[config.mk]
export PLATFORM = asap7
export DESIGN_NAME = calib_pulse_sequencer_flat
export DESIGN_NICKNAME = d
export VERILOG_FILES = /design/src/rtl/calib_pulse_sequencer_pkg.sv /design/src/rtl/calib_pulse_sequencer_if.sv /design/src/rtl/calib_pulse_sequencer_edge_lat_capture.sv /design/src/rtl/calib_pulse_sequencer.sv /design/src/flat_wrapper.sv
export SDC_FILE = /design/constraint.sdc
export NUM_CORES = 1
export LEC_CHECK = 0
export BUFFER_PORTS_ARGS = -buffer_cell BUFx3_ASAP7_75t_R
export CAP_MARGIN = 20
export CORE_MARGIN = 0.5
export CORE_UTILIZATION = 50
export CORNER = BC
export CTS_CLUSTER_SIZE = 8
export DETAILED_ROUTE_END_ITERATION = 10
export PLACE_DENSITY = 0.75
export SLEW_MARGIN = 25
export SYNTH_ARGS = -nofsm -noshare
export SYNTH_HDL_FRONTEND = slang
export SYNTH_HIERARCHICAL = 1
export SYNTH_MINIMUM_KEEP_SIZE = 0
export SYNTH_SLANG_ARGS = --single-unit
[constraint.sdc]
# times in ps, capacitances in fF
create_clock -name CLKCMS -period 240 [get_ports CLKCMS]
set_clock_uncertainty 15 [all_clocks]
set_input_delay 24 -clock CLKCMS [delete_from_list [all_inputs] [get_ports CLKCMS]]
set_output_delay 24 -clock CLKCMS [all_outputs]
set_load 0.5 [all_outputs]
[src/rtl/calib_pulse_sequencer_pkg.sv]
// Shared calibration package for the calibration-trigger initiator.
// Contents:
//   LAT_W_DEF   - default width of latency counters/results
//   TMO_CYC_DEF - default CAL_GTRG timeout in CLKCMS cycles
//   seq_state_t - sequencer FSM state encoding (legacy 3-bit values)
//   STROBE_INJ / STROBE_PLS - MODE values selecting CCBINJ or CCBPLS
package calib_pulse_sequencer_pkg;

    localparam int unsigned LAT_W_DEF   = 8;
    localparam int unsigned TMO_CYC_DEF = 250;

    typedef enum logic [2:0] {
        ST_IDLE = 3'd0,
        ST_FIRE = 3'd1,
        ST_WAIT = 3'd2,
        ST_GAP  = 3'd3,
        ST_FIN  = 3'd4
    } seq_state_t;

    localparam logic STROBE_INJ = 1'b0;
    localparam logic STROBE_PLS = 1'b1;

endpackage

[src/rtl/calib_pulse_sequencer_if.sv]
// Bus between the JTAG/calibration-trigger side and calib_pulse_sequencer.
// master modport (sequencer):
//   in : START, ABORT, MODE, NPULSE[7:0], SPACING[15:0], CAL_GTRG, CALLCT_1
//   out: CCBINJ, CCBPLS, BUSY, DONE, TMO_ERR, SENT_CNT[7:0], GTRG_CNT[7:0],
//        LCT_CNT[7:0], LAST_GLAT[LAT_W-1:0], LAST_LLAT[LAT_W-1:0]
// slave modport: the same signals with directions reversed.
interface calib_pulse_sequencer_if
    import calib_pulse_sequencer_pkg::*;
#(
    parameter int unsigned LAT_W = LAT_W_DEF
) ();

    logic             START;
    logic             ABORT;
    logic             MODE;
    logic [7:0]       NPULSE;
    logic [15:0]      SPACING;
    logic             CAL_GTRG;
    logic             CALLCT_1;
    logic             CCBINJ;
    logic             CCBPLS;
    logic             BUSY;
    logic             DONE;
    logic             TMO_ERR;
    logic [7:0]       SENT_CNT;
    logic [7:0]       GTRG_CNT;
    logic [7:0]       LCT_CNT;
    logic [LAT_W-1:0] LAST_GLAT;
    logic [LAT_W-1:0] LAST_LLAT;

    modport master (
        input  START, ABORT, MODE, NPULSE, SPACING, CAL_GTRG, CALLCT_1,
        output CCBINJ, CCBPLS, BUSY, DONE, TMO_ERR,
               SENT_CNT, GTRG_CNT, LCT_CNT, LAST_GLAT, LAST_LLAT
    );

    modport slave (
        output START, ABORT, MODE, NPULSE, SPACING, CAL_GTRG, CALLCT_1,
        input  CCBINJ, CCBPLS, BUSY, DONE, TMO_ERR,
               SENT_CNT, GTRG_CNT, LCT_CNT, LAST_GLAT, LAST_LLAT
    );

endinterface

[src/rtl/calib_pulse_sequencer_edge_lat_capture.sv]
// Returned-strobe watcher: registers the strobe, detects rising edges, and
// while armed counts the first edge of each shot and captures its latency.
// Ports:
//   CLKCMS, RST - clock, async active-high reset
//   i_sig       - raw returned strobe
//   i_arm       - edges are accepted only while high (sequencer WAIT state)
//   i_clear     - run start: clears count, captured latency and shot flag
//   i_shot      - new shot issued: re-enables first-edge capture
//   i_lat       - shared latency count
//   o_edge      - accepted edge this cycle
//   o_last      - latency of the last accepted edge
//   o_cnt       - number of accepted edges this run
module edge_lat_capture #(
    parameter int unsigned LAT_W = 8
) (
    input  logic             CLKCMS,
    input  logic             RST,
    input  logic             i_sig,
    input  logic             i_arm,
    input  logic             i_clear,
    input  logic             i_shot,
    input  logic [LAT_W-1:0] i_lat,
    output logic             o_edge,
    output logic [LAT_W-1:0] o_last,
    output logic [7:0]       o_cnt
);

    logic             r_cur;
    logic             r_prev;
    logic             r_seen;
    logic [LAT_W-1:0] r_last;
    logic [7:0]       r_cnt;
    logic             w_rise;

    assign w_rise = r_cur & ~r_prev;
    // r_seen blocks later edges of the same shot
    assign o_edge = w_rise & i_arm & ~r_seen;
    assign o_last = r_last;
    assign o_cnt  = r_cnt;

    always_ff @(posedge CLKCMS or posedge RST) begin
        if (RST) begin
            r_cur  <= 1'b0;
            r_prev <= 1'b0;
            r_seen <= 1'b0;
            r_last <= '0;
            r_cnt  <= '0;
        end else begin
            r_cur  <= i_sig;
            r_prev <= r_cur;
            if (i_clear) begin
                r_seen <= 1'b0;
                r_last <= '0;
                r_cnt  <= '0;
            end else if (i_shot) begin
                r_seen <= 1'b0;
            end else if (o_edge) begin
                r_seen <= 1'b1;
                r_last <= i_lat;
                r_cnt  <= r_cnt + 8'd1;
            end
        end
    end

endmodule

[src/rtl/calib_pulse_sequencer.sv]
// Calibration-trigger initiator: fires a programmed train of CCBINJ/CCBPLS
// strobes, measures CAL_GTRG / CALLCT_1 return latency and counts returns,
// and flags shots whose CAL_GTRG does not come back within TMO_CYC cycles.
// Ports:
//   CLKCMS - system clock (posedge)
//   RST    - asynchronous active-high reset
//   cal    - calib_pulse_sequencer_if master modport (control, strobes,
//            returned strobes, status and readback counters)
module calib_pulse_sequencer
    import calib_pulse_sequencer_pkg::*;
#(
    parameter int unsigned LAT_W   = LAT_W_DEF,
    parameter int unsigned TMO_CYC = TMO_CYC_DEF
) (
    input logic                     CLKCMS,
    input logic                     RST,
    calib_pulse_sequencer_if.master cal
);

    localparam logic [LAT_W-1:0] TMO_VAL = LAT_W'(TMO_CYC);

    seq_state_t       r_state;
    seq_state_t       w_state_nx;
    logic             r_start_cur;
    logic             r_start_prev;
    logic [7:0]       r_npulse;
    logic [15:0]      r_spacing;
    logic             r_mode;
    logic [7:0]       r_sent;
    logic [LAT_W-1:0] r_lat;
    logic [15:0]      r_gap;
    logic             r_tmo;
    logic             r_inj;
    logic             r_pls;
    logic             r_busy;
    logic             r_done;

    logic             w_start_edge;
    logic             w_run_clear;
    logic             w_mode_nx;
    logic             w_gtrg_edge;
    logic             w_lct_edge;
    logic             w_tmo;
    logic             w_in_wait;
    logic             w_in_fire;

    assign w_start_edge = r_start_cur & ~r_start_prev;
    assign w_in_wait    = (r_state == ST_WAIT);
    assign w_in_fire    = (r_state == ST_FIRE);
    assign w_run_clear  = (r_state == ST_IDLE) && w_start_edge && !cal.ABORT;
    // MODE is latched in the same cycle the first strobe is registered
    assign w_mode_nx    = w_run_clear ? cal.MODE : r_mode;
    // a GTRG edge in the timeout cycle wins
    assign w_tmo        = w_in_wait && !w_gtrg_edge && (r_lat == TMO_VAL);

    edge_lat_capture #(.LAT_W(LAT_W)) u_gtrg (
        .CLKCMS  (CLKCMS),
        .RST     (RST),
        .i_sig   (cal.CAL_GTRG),
        .i_arm   (w_in_wait),
        .i_clear (w_run_clear),
        .i_shot  (w_in_fire),
        .i_lat   (r_lat),
        .o_edge  (w_gtrg_edge),
        .o_last  (cal.LAST_GLAT),
        .o_cnt   (cal.GTRG_CNT)
    );

    edge_lat_capture #(.LAT_W(LAT_W)) u_lct (
        .CLKCMS  (CLKCMS),
        .RST     (RST),
        .i_sig   (cal.CALLCT_1),
        .i_arm   (w_in_wait),
        .i_clear (w_run_clear),
        .i_shot  (w_in_fire),
        .i_lat   (r_lat),
        .o_edge  (w_lct_edge),
        .o_last  (cal.LAST_LLAT),
        .o_cnt   (cal.LCT_CNT)
    );

    always_comb begin
        w_state_nx = r_state;
        case (r_state)
            ST_IDLE: if (w_start_edge) w_state_nx = (cal.NPULSE == '0) ? ST_FIN : ST_FIRE;
            ST_FIRE: w_state_nx = ST_WAIT;
            ST_WAIT: if (w_gtrg_edge || w_tmo) w_state_nx = ST_GAP;
            // GAP lasts SPACING+1 cycles
            ST_GAP:  if (r_gap == r_spacing) w_state_nx = (r_sent == r_npulse) ? ST_FIN : ST_FIRE;
            ST_FIN:  w_state_nx = ST_IDLE;
            default: w_state_nx = ST_IDLE;
        endcase
        if (cal.ABORT) w_state_nx = ST_IDLE;
    end

    always_ff @(posedge CLKCMS or posedge RST) begin
        if (RST) begin
            r_state      <= ST_IDLE;
            r_start_cur  <= 1'b0;
            r_start_prev <= 1'b0;
            r_npulse     <= '0;
            r_spacing    <= '0;
            r_mode       <= 1'b0;
            r_sent       <= '0;
            r_lat        <= '0;
            r_gap        <= '0;
            r_tmo        <= 1'b0;
            r_inj        <= 1'b0;
            r_pls        <= 1'b0;
            r_busy       <= 1'b0;
            r_done       <= 1'b0;
        end else begin
            r_state      <= w_state_nx;
            r_start_cur  <= cal.START;
            r_start_prev <= r_start_cur;
            if (w_run_clear) begin
                r_npulse  <= cal.NPULSE;
                r_spacing <= cal.SPACING;
                r_mode    <= cal.MODE;
            end
            // outputs decoded from next state so they align with the state register
            r_inj  <= (w_state_nx == ST_FIRE) && (w_mode_nx == STROBE_INJ);
            r_pls  <= (w_state_nx == ST_FIRE) && (w_mode_nx == STROBE_PLS);
            r_busy <= (w_state_nx == ST_FIRE) || (w_state_nx == ST_WAIT) || (w_state_nx == ST_GAP);
            r_done <= (w_state_nx == ST_FIN);
            if (w_run_clear)    r_sent <= '0;
            else if (w_in_fire) r_sent <= r_sent + 8'd1;
            if (w_run_clear) r_tmo <= 1'b0;
            else if (w_tmo)  r_tmo <= 1'b1;
            if (w_in_fire)                     r_lat <= LAT_W'(1);
            else if (w_in_wait && r_lat != '1) r_lat <= r_lat + LAT_W'(1);
            if (r_state == ST_GAP) r_gap <= r_gap + 16'd1;
            else                   r_gap <= '0;
        end
    end

    assign cal.CCBINJ   = r_inj;
    assign cal.CCBPLS   = r_pls;
    assign cal.BUSY     = r_busy;
    assign cal.DONE     = r_done;
    assign cal.TMO_ERR  = r_tmo;
    assign cal.SENT_CNT = r_sent;

endmodule

[src/flat_wrapper.sv]
// flat-port wrapper written by rule: the top's interface ports become plain ports
module calib_pulse_sequencer_flat import calib_pulse_sequencer_pkg::*;
#(
    parameter int unsigned LAT_W   = LAT_W_DEF,
    parameter int unsigned TMO_CYC = TMO_CYC_DEF
)
  (CLKCMS, RST, cal_START, cal_ABORT, cal_MODE, cal_NPULSE, cal_SPACING, cal_CAL_GTRG, cal_CALLCT_1, cal_CCBINJ, cal_CCBPLS, cal_BUSY, cal_DONE, cal_TMO_ERR, cal_SENT_CNT, cal_GTRG_CNT, cal_LCT_CNT, cal_LAST_GLAT, cal_LAST_LLAT);
  calib_pulse_sequencer_if #(.LAT_W(LAT_W)) cal_i ();
  input logic CLKCMS;
  input logic RST;
  input wire logic [$bits(cal_i.START)-1:0] cal_START;
  input wire logic [$bits(cal_i.ABORT)-1:0] cal_ABORT;
  input wire logic [$bits(cal_i.MODE)-1:0] cal_MODE;
  input wire logic [$bits(cal_i.NPULSE)-1:0] cal_NPULSE;
  input wire logic [$bits(cal_i.SPACING)-1:0] cal_SPACING;
  input wire logic [$bits(cal_i.CAL_GTRG)-1:0] cal_CAL_GTRG;
  input wire logic [$bits(cal_i.CALLCT_1)-1:0] cal_CALLCT_1;
  output wire logic [$bits(cal_i.CCBINJ)-1:0] cal_CCBINJ;
  output wire logic [$bits(cal_i.CCBPLS)-1:0] cal_CCBPLS;
  output wire logic [$bits(cal_i.BUSY)-1:0] cal_BUSY;
  output wire logic [$bits(cal_i.DONE)-1:0] cal_DONE;
  output wire logic [$bits(cal_i.TMO_ERR)-1:0] cal_TMO_ERR;
  output wire logic [$bits(cal_i.SENT_CNT)-1:0] cal_SENT_CNT;
  output wire logic [$bits(cal_i.GTRG_CNT)-1:0] cal_GTRG_CNT;
  output wire logic [$bits(cal_i.LCT_CNT)-1:0] cal_LCT_CNT;
  output wire logic [$bits(cal_i.LAST_GLAT)-1:0] cal_LAST_GLAT;
  output wire logic [$bits(cal_i.LAST_LLAT)-1:0] cal_LAST_LLAT;
  assign cal_i.START = cal_START;
  assign cal_i.ABORT = cal_ABORT;
  assign cal_i.MODE = cal_MODE;
  assign cal_i.NPULSE = cal_NPULSE;
  assign cal_i.SPACING = cal_SPACING;
  assign cal_i.CAL_GTRG = cal_CAL_GTRG;
  assign cal_i.CALLCT_1 = cal_CALLCT_1;
  assign cal_CCBINJ = cal_i.CCBINJ;
  assign cal_CCBPLS = cal_i.CCBPLS;
  assign cal_BUSY = cal_i.BUSY;
  assign cal_DONE = cal_i.DONE;
  assign cal_TMO_ERR = cal_i.TMO_ERR;
  assign cal_SENT_CNT = cal_i.SENT_CNT;
  assign cal_GTRG_CNT = cal_i.GTRG_CNT;
  assign cal_LCT_CNT = cal_i.LCT_CNT;
  assign cal_LAST_GLAT = cal_i.LAST_GLAT;
  assign cal_LAST_LLAT = cal_i.LAST_LLAT;
  calib_pulse_sequencer #(.LAT_W(LAT_W), .TMO_CYC(TMO_CYC)) u_core (.CLKCMS(CLKCMS), .RST(RST), .cal(cal_i));
endmodule
---- Word level (Yosys, flattened, before mapping) ----
Cells that the tools add are included.
operators by class
  bitwise logic cells ..................... 13
  equal/unequal tests ..................... 12
  mux-type cells .......................... 33
  reductions and logical operators ........ 23
  $add $sub $neg .......................... 5
operators with widths
  kind                   count
  $mux 8                 16
  $add 8x1->8 const B    4
  $mux 3                 6
  $add 16x1->16 const B  1
  $eq 16x16->1           1
  $mux 16                1
  $eq 3x2->1 const B     4
  $pmux 3 s4             1
  $reduce_bool 2->1      5
  $mux 1                 9
  $eq 8x8->1             1
  $eq 8x8->1 const B     1
  $logic_not 8->1        1
  $ne 8x8->1 const B     1
  $and 1x1->1            7
  $logic_and 1x1->1      7
  $eq 3x1->1 const B     2
  $not 1->1              6
  $reduce_bool 3->1      2
  $reduce_and 2->1       2
  $eq 3x3->1 const B     1
  $logic_not 3->1        1
  $logic_or 1x1->1       3
  $logic_not 1->1        2
  $ne 2x1->1 const B     1
word-level totals
  register bits after elaboration ......... 105
  word-level logic and storage cells ...... 110
  input bits .............................. 31
  output and inout bits ................... 45

---- Logic depth before layout (Yosys ltp) ----
  depth after elaboration ................. 14
  gate-level depth with buffers ........... 9

---- Cells and area by module ----
The synthesis kept the hierarchy.
modules (own cells, without submodules)
  module                 times used  area each (sq um)  cells an instance
  calib_pulse_sequencer  1           48.945             314
  edge_lat_capture       2           13.457             91

---- Least setup slack after synthesis ----
No wires, ideal clock.
  path type ............................... register -> register
  start ................................... register u_core.r_state[0]
  end ..................................... register u_core.u_gtrg.r_cnt[2] (netlist: u_core/u_gtrg/o_cnt[2])
  buffers on the path ..................... 2
  slack ................................... -20.9 ps
  required time ........................... 210.1 ps
  library setup time ...................... 14.9 ps
  stages on the path, launching flop included .. 10
  data arrival time ....................... 231.1 ps
  period minus slack after synthesis ...... 260.9 ps
  cells stage by stage .................... DFFASRHQNx1 -> BUFx2 -> INVx1 -> OR3x1 -> INVx1 -> NAND2x1 -> OR4x1 -> BUFx6f -> OAI21x1 -> AND3x1
between the ends
  longest elaborated chain between the ends .. 5
  elaborated cells between the ends (all ways) .. 11
RTL lines
  item                         line                                          RTL
  start: declaration           calib_pulse_sequencer.sv:22                   seq_state_t r_state;
  start signal: assignment     calib_pulse_sequencer.sv:113                  r_state <= w_state_nx;
  $eq 3x2->1                   calib_pulse_sequencer.sv:48                   assign w_in_wait = (r_state == ST_WAIT);
  named net u_core.w_in_wait   calib_pulse_sequencer.sv:44                   logic w_in_wait;
  $and 1x1->1 (2 in a row)     calib_pulse_sequencer_edge_lat_capture.sv:37  assign o_edge = w_rise & i_arm & ~r_seen;
  $reduce_bool 2->1 (no line)  n/a
  $reduce_and 2->1 (no line)   n/a
  end signal: assignment       calib_pulse_sequencer_edge_lat_capture.sv:60  r_cnt <= r_cnt + 8'd1;
  end: declaration             calib_pulse_sequencer_edge_lat_capture.sv:32  logic [7:0] r_cnt;
The timed path passes the listed nets, and every way through them passes these cells.
A chain may end at the register's enable or synchronous reset.

---- Worst setup path after layout ----
  start ................................... register u_core.r_state[0]
  end ..................................... register u_core.u_lct.r_cnt[0] (netlist: u_core/u_lct/o_cnt[0])
between the ends
  longest elaborated chain between the ends .. 5
  elaborated cells between the ends (all ways) .. 11
RTL lines
  item                         line
  $eq 3x2->1                   calib_pulse_sequencer.sv:48
  named net u_core.w_in_wait   calib_pulse_sequencer.sv:44
  $and 1x1->1 (2 in a row)     calib_pulse_sequencer_edge_lat_capture.sv:37
  $reduce_bool 2->1 (no line)  n/a
  $reduce_and 2->1 (no line)   n/a
  end signal: assignment       calib_pulse_sequencer_edge_lat_capture.sv:60
  end: declaration             calib_pulse_sequencer_edge_lat_capture.sv:32
The timed path passes the listed nets, and every way through them passes these cells.

==> out/metrics.yaml <==
placement:
  gp_congestion: 0.5355
  dp_hpwl_um: 990.1
  io_buffers: 75
  dp.cells: 770
  postPlaceCellArea_um2: 90.59
critical_path:
  critPathArrivalTime_ps: 256
  critical_path_class: "reg -> reg"
  path_cells: "INVx2 -> OR3x2 -> INVx2 -> NAND2x1 -> OR4x2 -> BUFx6f -> XNOR2x2 -> AND2x2"
  path_delay_family: "simple AND/OR/NAND/NOR gates"
  slowest_stage: "DFFASRHQNx1"
  timing.rr.start: "u_core/r_state[0]"
  critPathMaxStageDelay_ps: 48
  path_max_fanout: 24
  r2r.worst_path.cells: 8
  crit_buf_inv: 3
  rrSetupSlack_ps: 6
  startpoint_type: "flop"
  crit_top_cell: "INVx2"
  cp.required_ps: 262
  r2r-end: "u_core/u_lct/o_cnt[0]"
  crit_path_end_kind: "flop"
power:
  p_seq_frac: 0.429
  p_clk_frac: 0.260
  intPower_mw: 1.099
  power_leakage_nw: 52.70
  switching_share: 0.3010
  irDropWorstVdd_mv: 4.901
  p_sw_uw: 473.4
  powerDensity_mw_per_mm2: 15840
  p_comb_frac: 0.311
drt:
  m4_length_um: 119
  wl_m2_um: 508
  drtAntennaViolNets: 0
  num_vias: 5391
  firstDrtPassIters: 3
  drtIter0Drc: 107
  wl_m3_um: 716
  wl_per_cell_um: 1.570
  drc: 0
  viasPerCell: 6.147
  routed_wl_um: 1377
final_layout:
  drive_gt1_frac: 0.4257
  final_core_util: 0.6666
  area_delta_synth_final_pct: 30.87
  final_area_um2: 99.28
  diodes: 0
  nFillCells: 715
  nets: 814
  finalNonFillerCells: 877
clock_tree:
  clk_latency_ps: 50
  htree_levels: 3
  cts_hold_buffers: 91
  cts_buffers: 9
  cts_resized: 0
  cts_tree: "done"
  clock-sinks: 104
  clockRootBuffer: "BUFx4"
  clk_pin_slew_ps: 22
  cts_setup_buffers: 0
  clk_path_buf_depth: 2
die:
  die-area_um2: 177.3
  die_w_um: 13.32
  placementRows: 45
  core_region_area_um2: 148.9
  die_h_um: 13.32
  ios: 76
  initial_core_util: 0.5093
logic_synthesis:
  synth_area_per_cell_um2: 0.1529
  synthCells: 496
  synth_flop_cell: "DFFASRHQNx1"
  syn_area_um2: 75.86
  synth_cell_types: 29
  yosys_warnings: 35
  ys_seq_elements: 104
  synth.yosys.seq_area_share: 0.5197
  async_flop_share: 1.000
flow_run:
  maxCapViolCount: 0
grt:
  grt_pass1_vias: 5186
  grt_pass1_wl_um: 2343
  grt_usage: 0.1010
  grt_overflow_total: 0
  grt_max_degree: 34
worst_hold_path:
  min-delay-start: "cal_CALLCT_1"
  holdPathEnd: "u_core/u_lct/r_cur"
  min_path_cells: 5
  hp-class: "in -> reg"
timing:
  slew_viol_final: 0
  fin_crit_ps: 234.1
  hold_viol: 0
  tightest_slew_ps: 116.8
  setup_viol: 0
  rsz0062_at_grt: "false"
  max_freq_mhz: 4271
  hold_ws_ps: 2.951
  relSlewSlack: 0.6351
  period_share: 0.9755
status:
  status: "finished clean"
per-stage QoR:
step | setup WS (ps) | TNS, ps | total power [mW]
CTS | 8.042 | 0 | 1.573
global placement | 14.91 | 0 | 1.106
finish | 5.879 | 0 | 1.572
global route | 0.2666 | 0 | 1.625
detailed placement | 12.08 | 0 | 1.112
floorplan | -2.288 | -2.288 | 0.9981
placed cells by master (no fill, tap or decap), types with 4 or more instances in the layout:
cell type    netlist  layout
TIEHIx1            3     104
DFFASRHQNx1      104     104
OR4x1             21      19
BUFx4              0       9
NAND2x1           62      61
XOR2x2            19      19
BUFx2             14      92
AO21x1             6       6
OR5x1              8       8
NOR2x1             7       7
OA21x2            27      27
INVx2              0       4
BUFx3              1      97
OR3x1             15      14
XNOR2x2           18      18
OA211x2           24      24
OAI21x1           15      15
INVx1             78      74
OR4x2              5       7
AOI21x1            6       6
AND3x1            24      24
AND4x1             6       6
OR3x4              4       4
AND2x2            13      13
OR2x2              6       6
worst max path at each step:
stage                       from                      to  cells after the start
2_1_floorplan    u_core/r_gap[0]        u_core/r_gap[15]                      5
4_1_cts        u_core/r_state[0]   u_core/u_lct/o_cnt[0]                      8
3_5_place_dp   u_core/r_state[0]   u_core/u_lct/o_cnt[0]                      8
5_1_grt        u_core/r_state[0]  u_core/u_gtrg/o_cnt[1]                      6
6_report       u_core/r_state[0]   u_core/u_lct/o_cnt[0]                      8
3_3_place_gp   u_core/r_state[0]   u_core/u_lct/o_cnt[0]                      8
cell families after synthesis:
kind of cell,count (synthesis),synth area share
AND/OR/NAND/NOR,176,0.2176
buffers and inverters,95,0.06342
XOR/XNOR,39,0.08284
other,3,0.001730
AO/OA/AOI/OAI,79,0.1147
flip-flops,104,0.5197
metal layers:
| layer | share of wire | GRT usage | vias up |
|---|---|---|---|
| M1 | - | - | 2097 |
| M7 | 0 | 0 | - |
| M5 | 0.023 | 0.03020 | 0 |
| M6 | 0 | 0 | 0 |
| M2 | 0.37 | 0.2330 | 2945 |
| M3 | 0.52 | 0.2073 | 308 |
| M4 | 0.086 | 0.02491 | 41 |
worst register-to-register path, delay by kind of cell (launching register included):
kind | cells | stage delay, ps
flops | 1 | 48
simple gates | 4 | 85
xor+xnor | 1 | 27
buf+inv | 3 | 47
power groups by stage:
stage	combinational, mW	sequential, mW	clock (mW)
3_5_place_dp	0.423	0.688	0
3_3_place_gp	0.418	0.688	0
4_1_cts	0.487	0.674	0.412
6_report	0.490	0.674	0.408
2_1_floorplan	0.318	0.680	0
5_1_grt	0.513	0.680	0.432
synthesized netlist by cell type, types with 3 or more instances:
cell	instances	share of area
DFFASRHQNx1	104	0.52
TIEHIx1	3	0.0017
XNOR2x2	18	0.038
OAI21x1	15	0.023
AO21x1	6	0.0069
AND2x2	13	0.015
OA211x2	24	0.037
AOI21x1	6	0.0092
NAND2x1	62	0.071
INVx1	78	0.045
OR3x4	4	0.0069
BUFx2	14	0.013
AND3x1	24	0.028
OR2x2	6	0.0069
NOR2x1	7	0.0081
AND4x1	6	0.0081
OR4x1	21	0.028
XOR2x2	19	0.040
OR4x2	5	0.0077
OA21x2	27	0.036
OR5x1	8	0.012
OR3x1	15	0.017
cell type report:
type | instances | area [µm²] | area share
Tap cell | 90 | 2.624 | 0.02644
Multi-Input combinational cell | 294 | 31.59 | 0.3183
Clock buffer | 14 | 1.910 | 0.01924
Tie cell | 104 | 4.549 | 0.04582
Timing Repair Buffer | 192 | 15.63 | 0.1574
Sequential cell | 104 | 39.42 | 0.3971
Inverter | 78 | 3.470 | 0.03495
Clock inverter | 1 | 0.07290 | 0.0007343
registers in the layout, summed over array words and instances (netlist names), 2 cells and up:
register and cells:
u_core/r_npulse 8, u_core/r_gap 16, u_core/u_lct/o_last 8, u_core/cal.SENT_CNT 8, u_core/r_state 2, u_core/r_spacing 16, u_core/r_lat 8, u_core/u_gtrg/o_cnt 8
u_core/u_lct/o_cnt 8, u_core/u_gtrg/o_last 8
(Power assumes the default switching activity.)
